### config.mk
export PLATFORM = asap7
export DESIGN_NAME = int16_to_bf16_cvt
export DESIGN_NICKNAME = d
export VERILOG_FILES = /design/src/rtl/bf16_pkg.sv /design/src/rtl/int16_to_bf16_cvt.sv
export SDC_FILE = /design/constraint.sdc
export NUM_CORES = 1
export LEC_CHECK = 0
export BUFFER_PORTS_ARGS = -buffer_cell BUFx2_ASAP7_75t_R
export CAP_MARGIN = 0
export CORE_MARGIN = 2
export CORE_UTILIZATION = 45
export CORNER = WC
export DETAILED_ROUTE_END_ITERATION = 10
export MAX_ROUTING_LAYER = M5
export PLACE_DENSITY = 0.66
export SKIP_LAST_GASP = 1
export SLEW_MARGIN = 15
export SYNTH_ARGS = -nofsm -noshare
export SYNTH_HDL_FRONTEND = slang
export SYNTH_SLANG_ARGS = --single-unit
### constraint.sdc
# times in ps, capacitances in fF
create_clock -name clk -period 715 [get_ports clk]
set_input_delay 71.5 -clock clk [delete_from_list [all_inputs] [get_ports clk]]
set_output_delay 71.5 -clock clk [all_outputs]
set_load 1 [all_outputs]
### src/rtl/bf16_pkg.sv
// Shared BFloat16 definitions for the int-to-bf16 converter and the adder datapath.
// Field widths, bias, the packed result type and the converter FSM states.
package bf16_pkg;

  localparam int BF16_E    = 8;
  localparam int BF16_M    = 7;
  localparam int BF16_BIAS = 127;

  typedef struct packed {
    logic              s;
    logic [BF16_E-1:0] e;
    logic [BF16_M-1:0] m;
  } bf16_t;

  typedef enum logic [1:0] {
    IDLE = 2'd0,
    NORM = 2'd1,
    DONE = 2'd2
  } cvt_state_t;

endpackage

### src/rtl/int16_to_bf16_cvt.sv
// Iterative signed-integer to BFloat16 converter, round-toward-zero.
// Normalises one bit per cycle by left-shifting the magnitude until its MSB is set.
module int16_to_bf16_cvt
  import bf16_pkg::*;
#(
  parameter int W    = 16,
  parameter int E    = BF16_E,
  parameter int M    = BF16_M,
  parameter int BIAS = BF16_BIAS
) (
  input  logic         clk,
  input  logic         nreset,
  input  logic         valid_i,
  output logic         ready_o,
  input  logic [W-1:0] data_i,
  output logic         valid_o,
  input  logic         ready_i,
  output logic         s_o,
  output logic [E-1:0] e_o,
  output logic [M-1:0] m_o
);

  // Exponent of an input whose magnitude already has bit W-1 set.
  localparam logic [E-1:0] EXP_TOP = E'(BIAS + W - 1);

  cvt_state_t   state;
  logic [W-1:0] mag;
  logic [E-1:0] expo;
  logic         sgn;
  logic [W-1:0] abs_in;

  // Two's-complement negate wraps the most negative value onto 2^(W-1), which is its true magnitude.
  assign abs_in = data_i[W-1] ? (~data_i + W'(1)) : data_i;

  always_ff @(posedge clk or negedge nreset) begin
    if (!nreset) begin
      state   <= IDLE;
      ready_o <= 1'b1;
      valid_o <= 1'b0;
      s_o     <= 1'b0;
      e_o     <= '0;
      m_o     <= '0;
      mag     <= '0;
      expo    <= '0;
      sgn     <= 1'b0;
    end else begin
      case (state)
        IDLE: begin
          if (valid_i) begin
            sgn     <= data_i[W-1];
            mag     <= abs_in;
            ready_o <= 1'b0;
            if (abs_in == '0) begin
              s_o     <= 1'b0;
              e_o     <= '0;
              m_o     <= '0;
              valid_o <= 1'b1;
              state   <= DONE;
            end else begin
              expo  <= EXP_TOP;
              state <= NORM;
            end
          end
        end

        NORM: begin
          if (mag[W-1]) begin
            s_o     <= sgn;
            e_o     <= expo;
            m_o     <= mag[W-2 -: M];
            valid_o <= 1'b1;
            state   <= DONE;
          end else begin
            mag  <= mag << 1;
            expo <= expo - E'(1);
          end
        end

        DONE: begin
          if (ready_i) begin
            valid_o <= 1'b0;
            ready_o <= 1'b1;
            state   <= IDLE;
          end
        end

        default: begin
          valid_o <= 1'b0;
          ready_o <= 1'b1;
          state   <= IDLE;
        end
      endcase
    end
  end

endmodule
==> metrics, run 1 <==
flop and latch count out of synthesis=45; crit share post-route=0.784; element type at the critical path end=flop; Unique masters post-synth=29; Max-Cap Viols=0; setup_tns=0 ps; Mean Syn Cell Area=0.144 sq um; Synth top area share=0.446; Core Rows=33; postcts setup bufs=0; clock-pin slew on the worst setup and hold paths=59 ps; total gr overflow=0; CP startpoint=data_i[2]; Final Hold Fails=0; average wire per standard cell=1.71 microns; worst slew pin tran=218 ps; final setup fails=0; sequential-to-total area share from yosys stat=0.446; Die Wd=13.2 microns; die area=175 sq um; DRT Wirelength=703 microns; vias in the first global route=2432; NumNets Final=364; Die H=13.2 microns; cell family with most CP delay=simple AND/OR/NAND/NOR gates; Crit path top cell by count=OA211x2; routed wl M3=325 microns; share of cells above drive strength 1=0.279; minimum clock period=561 ps; synth warn=1; Initial Util=0.471; Syn Inst Count=266; PD cells=6060 nW/um^2; boundary pin count=38; Slowest-stage cell, CP=OR5x1; max incr delay on CP=117 ps; CTS max path bufs=2; Max Fclk=1.78 GHz; area of the core=81.3 sq um; CP Launch Type=primary input; Reg2Reg Launch Point=state[0]$_DFFE_PN0P_; Clock Sink Count=45; Final Slew Violations=0; Area Growth Syn to Fin=16.6%; Post-CTS Hold Fix Bufs=0; PnR Total Power=0.270 mW; PortBufs=37; # resized after CTS=0; DR WL M4=49 microns; Clk Tree Root Cell=BUFx2; top post-synthesis cells by area=DFFASRHQNx1, OAI21x1, OR3x1; first-pass GRT wire length=1150 microns; DR iter-0 viols=91; wl on M2=300 microns; vias=2626; r2r worst-path depth=6; # DRC=0; worst endpoint required time=764 ps; outcome=finished, final reports clean; static leakage=389 nW; crit path kind=primary input to flop; Filler cells=479; H-tree levels=2; Hold Crit Class=primary input to asynchronous set/reset pin; Slew HR=0.319; Vias/cell=6.40; reg2reg end=mag[6]$_DFFE_PN0P_; CTS tree=done; Peak supply drop=0.00174 V; ANT nets after route=0; Critical Path Fanout Max=9; clock skew=8.18 ps; largest net degree at the start of global routing=33; DP HPWL=554 microns; crit-path cells=BUFx2 -> OR4x2 -> OR3x2 -> OA211x2 -> OR4x1 -> OR5x1 -> OA211x2 -> OAI21x1; reg2reg setup slack=233 ps; crit path buf inv count=1; global-route usage over all layers=0.0629; unrepaired setup endpoints after global routing=no; total CTS buffers=5; CP arrival=610 ps; GP Congestion=0.589; Mapped Area=38.3 sq um; ANT cells=0; clock latency on the worst-skew pair=82 ps; worst-case hold slack=18.2 ps; area leader, netlist=DFFASRHQNx1; DRT Pass-1 Iters=4
[cells in the final DEF, fill, tap and decap left out, types with 2 or more instances in the layout]
master / n
AND2x2: 5
AND3x1: 7
AO21x1: 18
AO221x1: 3
AO22x1: 2
AOI21x1: 10
AOI22x1: 5
BUFx2: 48
DFFASRHQNx1: 45
INVx1: 32
NAND2x1: 12
NOR2x1: 8
OA211x2: 13
OA21x2: 8
OAI21x1: 20
OAI22x1: 9
OR2x2: 7
OR3x1: 21
OR4x1: 6
OR5x1: 4
TIEHIx1: 45
XNOR2x2: 8
XOR2x2: 2
[cells by family (layout without fill, tap and decap cells)]
kind of cell,after synthesis,in the layout,share of synthesized area
compound gates,89,89,0.268
simple gates,72,72,0.171
buf+inv,49,83,0.0716
flops,45,45,0.446
xor+xnor,10,10,0.0419
other cells,1,45,0.00114
[synthesized netlist by cell type]
cell type / count
AND2x2: 5
AND3x1: 7
AO21x1: 18
AO221x1: 3
AO22x1: 2
AO32x1: 1
AOI21x1: 10
AOI22x1: 5
BUFx2: 12
BUFx3: 3
BUFx6f: 1
DFFASRHQNx1: 45
INVx1: 32
INVx2: 1
NAND2x1: 12
NOR2x1: 8
OA211x2: 13
OA21x2: 8
OAI21x1: 20
OAI22x1: 9
OR2x2: 7
OR3x1: 21
OR3x2: 1
OR4x1: 6
OR4x2: 1
OR5x1: 4
TIEHIx1: 1
XNOR2x2: 8
XOR2x2: 2
[flip-flops by register name (all words and copies together) (netlist names)]
| signal | cells |
|---|---|
| e_o | 8 |
| expo | 8 |
| m_o | 7 |
| mag | 16 |
| ready_o | 1 |
| s_o | 1 |
| sgn | 1 |
| state | 2 |
| valid_o | 1 |
[worst max path at each step]
stage / endpoint / slack [ps] / depth (start not counted)
after floorplan: expo[6]$_DFFE_PN0P_ / 135 / 8
after global placement: expo[6]$_DFFE_PN0P_ / 74 / 8
after detailed placement: expo[6]$_DFFE_PN0P_ / 70 / 8
after CTS: expo[6]$_DFFE_PN0P_ / 160 / 8
after global routing: expo[6]$_DFFE_PN0P_ / 151 / 8
final: expo[6]$_DFFE_PN0P_ / 154 / 8
[report_power, final]
part | total [mW] | internal [mW] | switching (mW)
sequential | 0.117 | 0.0929 | 0.0238
clock | 0.0288 | 0.0107 | 0.0180
combinational | 0.125 | 0.0604 | 0.0641
total | 0.270 | 0.164 | 0.106
[per-layer routing]
layer,global-route usage,share of wire
M2,0.112,0.43
M3,0.0933,0.46
M4,0.0134,0.070
M5,0.0167,0.041
M6,-,0
M7,-,0
[stage by stage]
step,setup slack (ps),cell area [sq um],cells,util
after CTS,160,44.6,410,0.549
after floorplan,135,40.2,310,-
after detailed placement,70.5,44.0,403,0.541
after global routing,151,44.6,410,0.549
final,154,44.6,410,0.549
after global placement,74.0,44.0,403,0.541
[layout make-up]
| cell class | instances | area (sq um) | share of cell area |
|---|---|---|---|
| clock buffer | 6 | 0.569 | 0.0127 |
| clock inverter | 1 | 0.0729 | 0.00163 |
| inverter | 33 | 1.46 | 0.0327 |
| multi-input combinational | 171 | 18.4 | 0.413 |
| sequential | 45 | 17.1 | 0.382 |
| tap | 66 | 1.92 | 0.0432 |
| tie | 45 | 1.97 | 0.0441 |
| timing repair buffer | 43 | 3.13 | 0.0703 |
Power figures use the tool's default switching activity.
==> inputs of run 2 (changes only) <==
--- a/config.mk
+++ b/config.mk
@@ -12,7 +12,7 @@
 export CORNER = WC
 export DETAILED_ROUTE_END_ITERATION = 10
 export MAX_ROUTING_LAYER = M5
-export PLACE_DENSITY = 0.66
+export PLACE_DENSITY = 0.69
 export SKIP_LAST_GASP = 1
 export SLEW_MARGIN = 15
 export SYNTH_ARGS = -nofsm -noshare
==> constraint.sdc (replaced) <==
# times in ps, capacitances in fF
create_clock -name clk -period 492 [get_ports clk]
set_input_delay 49.2 -clock clk [delete_from_list [all_inputs] [get_ports clk]]
set_output_delay 49.2 -clock clk [all_outputs]
set_load 1 [all_outputs]
==> metrics, run 2 (synthesis gave the netlist of run 1 again) <==
die area=175 sq um; area of the core=81.3 sq um; DR iter-0 viols=83; global-route usage over all layers=0.0663; worst slew pin tran=172 ps; DP Worst Slack=-59.9 ps; PD cells=8500 nW/um^2; Slew HR=0.463; crit share post-route=0.939; reg2reg setup slack=61 ps; vias=2701; crit-path cells=BUFx2 -> OR4x2 -> OR3x2 -> OA211x2 -> OR4x1 -> OR5x1 -> OA211x2 -> OAI21x1; DP HPWL=566 microns; routed wl M3=337 microns; Critical Path Fanout Max=5; power share of the clock group=0.104; Final Slew Violations=0; CTS max path bufs=2; largest net degree at the start of global routing=28; boundary pin count=38; postcts setup bufs=0; grt M2 use=0.119; crit path buf inv count=1; Post-Route Utilization=0.576; Net Sw Frac=0.391; Die Wd=13.2 microns; GP Congestion=0.630; clock skew=8.63 ps; Max Fclk=2.17 GHz; crit path kind=primary input to flop; cell family with most CP delay=simple AND/OR/NAND/NOR gates; Int Pwr=0.242 mW; ANT nets after route=0; worst endpoint required time=543 ps; H-tree levels=2; ANT cells=0; Hold Crit Class=primary input to asynchronous set/reset pin; P_sw=0.156 mW; vias in the first global route=2510; final setup fails=0; Core Rows=33; Reg2Reg Launch Point=state[0]$_DFFE_PN0P_; Slowest-stage cell, CP=OR5x1; Biggest register=mag; register share of total power=0.422; DRT Pass-1 Iters=2; Area Growth Syn to Fin=22.5%; DRT Wirelength=723 microns; max incr delay on CP=91 ps; PortBufs=37; static leakage=427 nW; clock-pin slew on the worst setup and hold paths=58 ps; CTS tree=done; busiest metal layer after global routing=M2; Vias/cell=6.14; combinational share of power=0.474; most frequent cells in the layout=BUFx2, DFFASRHQNx1, TIEHIx1; Clk Tree Root Cell=BUFx2; average wire per standard cell=1.64 microns; first-pass GRT wire length=1190 microns; # resized after CTS=0; M3 Use GR=0.0972; total gr overflow=0; Die H=13.2 microns; outcome=finished, final reports clean; Post-Layout Cell Count=440; CP arrival=513 ps; Final Hold Fails=0; Post-CTS Hold Fix Bufs=4; Crit path top cell by count=OA211x2; minimum clock period=462 ps; unrepaired setup endpoints after global routing=no; # DRC=0; Max-Cap Viols=0; Final Instance Area=46.9 sq um; final worst setup slack=30.2 ps; clock latency on the worst-skew pair=82 ps; most common cell after layout, fill and taps aside=BUFx2; DR WL M4=55 microns; Inst Count DP=429; Peak supply drop=0.00276 V; NumNets Final=394; element type at the critical path end=flop; M4 usage=0.0177; Placed Area=45.9 sq um; worst-case hold slack=11.4 ps; wl on M2=306 microns; CP startpoint=data_i[0]; Largest regs=mag x16, e_o x8, expo x8; Clock Sink Count=45; total CTS buffers=5; max FFs per register=16; Initial Util=0.471; share of cells above drive strength 1=0.337; CP Launch Type=primary input
==> run 2: final timing paths <==
kind                                            end  cells past startpoint
worst max-delay path            expo[6]$_DFFE_PN0P_                      8
worst max register to register   mag[6]$_DFFE_PN0P_                      5
max in group asynchronous        mag[4]$_DFFE_PN0P_                      5
min in group clk                ready_o$_DFFE_PN1P_                      3
worst min register to register   e_o[5]$_DFFE_PN0P_                      1
worst min-delay path            ready_o$_DFFE_PN1P_                      4
==> run 2: final cells by class <==
| type | instances | area, sq um |
|---|---|---|
| Sequential cell | 45 | 17.1 |
| Timing Repair Buffer | 73 | 5.41 |
| Tie cell | 45 | 1.97 |
| Clock buffer | 6 | 0.569 |
| Multi-Input combinational cell | 171 | 18.4 |
| Fill cell | 480 | 34.4 |
| Clock inverter | 1 | 0.0729 |
| Inverter | 33 | 1.46 |
| Tap cell | 66 | 1.92 |
==> run 2: per-layer routing <==
metal  up-vias  share of wire
M3         114           0.47
M4          21          0.076
M7           -              0
M5           0          0.032
M2        1468           0.42
M1        1098              -
M6           0              0
==> run 2: worst register-to-register path, stage by stage (launching register included) <==
cell,delay [ps]
DFFASRHQNx1,125
INVx1,52
AND2x2,51
NAND2x1,62
OA211x2,92
AOI21x1,20
==> run 2: per-stage QoR <==
stage / TNS, ps / total power [mW]
finish: 0 / 0.398
global route: 0 / 0.416
CTS: 0 / 0.401
detailed placement: -1086 / 0.361
global placement: -958 / 0.358
floorplan: -849 / 0.323
==> run 2: power groups by stage <==
stage	Sequential [mW]	Combinational [mW]	Clock, mW
floorplan	0.163	0.161	0
global placement	0.170	0.187	0
detailed placement	0.171	0.190	0
CTS	0.168	0.191	0.0423
global route	0.171	0.201	0.0448
finish	0.168	0.189	0.0414
==> inputs of run 3 (changes only) <==
--- a/config.mk
+++ b/config.mk
@@ -10,6 +10,7 @@
 export CORE_MARGIN = 2
 export CORE_UTILIZATION = 45
 export CORNER = WC
+export CTS_BUF_LIST = BUFx8_ASAP7_75t_R
 export DETAILED_ROUTE_END_ITERATION = 10
 export MAX_ROUTING_LAYER = M5
 export PLACE_DENSITY = 0.69
==> metrics, run 3 (synthesis gave the netlist of run 1 again) <==
global-route usage over all layers=0.0654; outcome=finished, final reports clean; DP HPWL=566 microns; unrepaired setup endpoints after global routing=no; Final Slew Violations=0; grt M2 use=0.115; max FFs per register=16; Max Fclk=2.10 GHz; Slew HR=0.449; Biggest register=mag; crit-path cells=BUFx2 -> OR4x2 -> OR3x2 -> OA211x2 -> OR4x1 -> OR5x1 -> OA211x2 -> OAI21x1; max incr delay on CP=91 ps; CP Launch Type=primary input; CTS tree=done; M3 Use GR=0.0972; DRT Wirelength=714 microns; area of the core=81.3 sq um; Largest regs=mag x16, e_o x8, expo x8; Peak supply drop=0.00243 V; element type at the critical path end=flop; H-tree levels=2; boundary pin count=38; M4 usage=0.0163; final setup fails=0; Final Hold Fails=0; PortBufs=37; clock skew=4.39 ps; r2r worst-path depth=5; Clk Tree Root Cell=BUFx8; most common cell after layout, fill and taps aside=BUFx2; Die Wd=13.2 microns; clock-pin slew on the worst setup and hold paths=25 ps; largest net degree at the start of global routing=28; WP depth=8; busiest metal layer after global routing=M2; DRT Pass-1 Iters=3; most frequent cells in the layout=BUFx2, DFFASRHQNx1, TIEHIx1; total CTS buffers=5; PD cells=8770 nW/um^2; crit share post-route=0.969; worst slew pin tran=176 ps; Max-Cap Viols=0; # DRC=0; postcts setup bufs=0; GP Congestion=0.630; PnR Total Power=0.412 mW; CP arrival=512 ps; clock latency on the worst-skew pair=69 ps; vias in the first global route=2519; first-pass GRT wire length=1180 microns; Area Growth Syn to Fin=22.9%; DR iter-0 viols=90; NumNets Final=391; CTS max path bufs=2; Post-Route Utilization=0.578; cell family with most CP delay=simple AND/OR/NAND/NOR gates; average wire per standard cell=1.63 microns; share of cells above drive strength 1=0.332; total gr overflow=0; crit path buf inv count=1; vias=2707; crit path kind=primary input to flop; Hold Crit Class=primary input to asynchronous set/reset pin; ANT cells=0; Filler cells=472; Critical Path Fanout Max=5; Clock Sink Count=45; die area=175 sq um; Slowest-stage cell, CP=OR5x1; Initial Util=0.471; Crit path top cell by count=OA211x2; Core Rows=33; Vias/cell=6.19; ANT nets after route=0; minimum clock period=477 ps; static leakage=432 nW; Die H=13.2 microns; worst endpoint required time=528 ps
[run 3: cell types whose count changed in the layout (fill, tap and decap cells not counted)]
cell and delta:
BUFx10 -1, BUFx2 -8, BUFx8 +5, INVx2 +1
[run 3: worst paths after layout]
| kind | endpoint | start | slack, ps |
|---|---|---|---|
| worst max-delay path | expo[6]$_DFFE_PN0P_ | data_i[0] | 15 |
| worst min-delay path | e_o[3]$_DFFE_PN0P_ | nreset | 18 |
| worst max register to register | mag[6]$_DFFE_PN0P_ | state[0]$_DFFE_PN0P_ | 65 |
| worst min register to register | e_o[2]$_DFFE_PN0P_ | e_o[2]$_DFFE_PN0P_ | 81 |
| max in group asynchronous | mag[4]$_DFFE_PN0P_ | nreset | 338 |
| min in group clk | ready_o$_DFFE_PN1P_ | valid_i | 37 |
[run 3: per-stage QoR]
| step | setup TNS (ps) | hold slack [ps] | instances | area (sq um) | setup WS, ps |
|---|---|---|---|---|---|
| 5_1_grt | 0 | 23.3 | 437 | 47.0 | 7.02 |
| 4_1_cts | 0 | 19.5 | 437 | 47.0 | 16.6 |
| 2_1_floorplan | -849 | 6.36 | 310 | 40.2 | -57.6 |
| 3_3_place_gp | -958 | 75.3 | 429 | 45.9 | -54.1 |
| 3_5_place_dp | -1086 | 75.9 | 429 | 45.9 | -59.9 |
| 6_report | 0 | 17.7 | 437 | 47.0 | 15.3 |
[run 3: area by class of cell]
class	instances	area, sq um	share of cell area
tie cells	45	1.97	0.0419
repair buffers	70	5.19	0.110
clock buffers	5	0.875	0.0186
flip-flops and latches	45	17.1	0.363
clock inverters	2	0.131	0.00279
inverters	33	1.46	0.0310
well taps	66	1.92	0.0409
multi-input cells	171	18.4	0.392
[run 3: timing repair]
action / 4_1_cts / 5_1_grt
endpoints found under the hold margin: 17 / 0
hold buffers: 1 / 0
gates resized for setup: 0 / 0
setup endpoints to repair: 0 / 0
[run 3: where the power goes]
group          total [mW]  switching (mW)  internal, mW  leakage (nW)
Clock              0.0550          0.0269        0.0282          18.3
Combinational       0.188          0.0967        0.0914           308
Sequential          0.169          0.0330         0.136           106
[run 3: per-layer routing]
metal	part of all wire	routed length, microns	vias to the layer above
M4	0.071	51	19
M1	-	-	1092
M6	0	0	0
M3	0.47	339	112
M7	0	0	-
M2	0.42	300	1484
M5	0.032	23	0
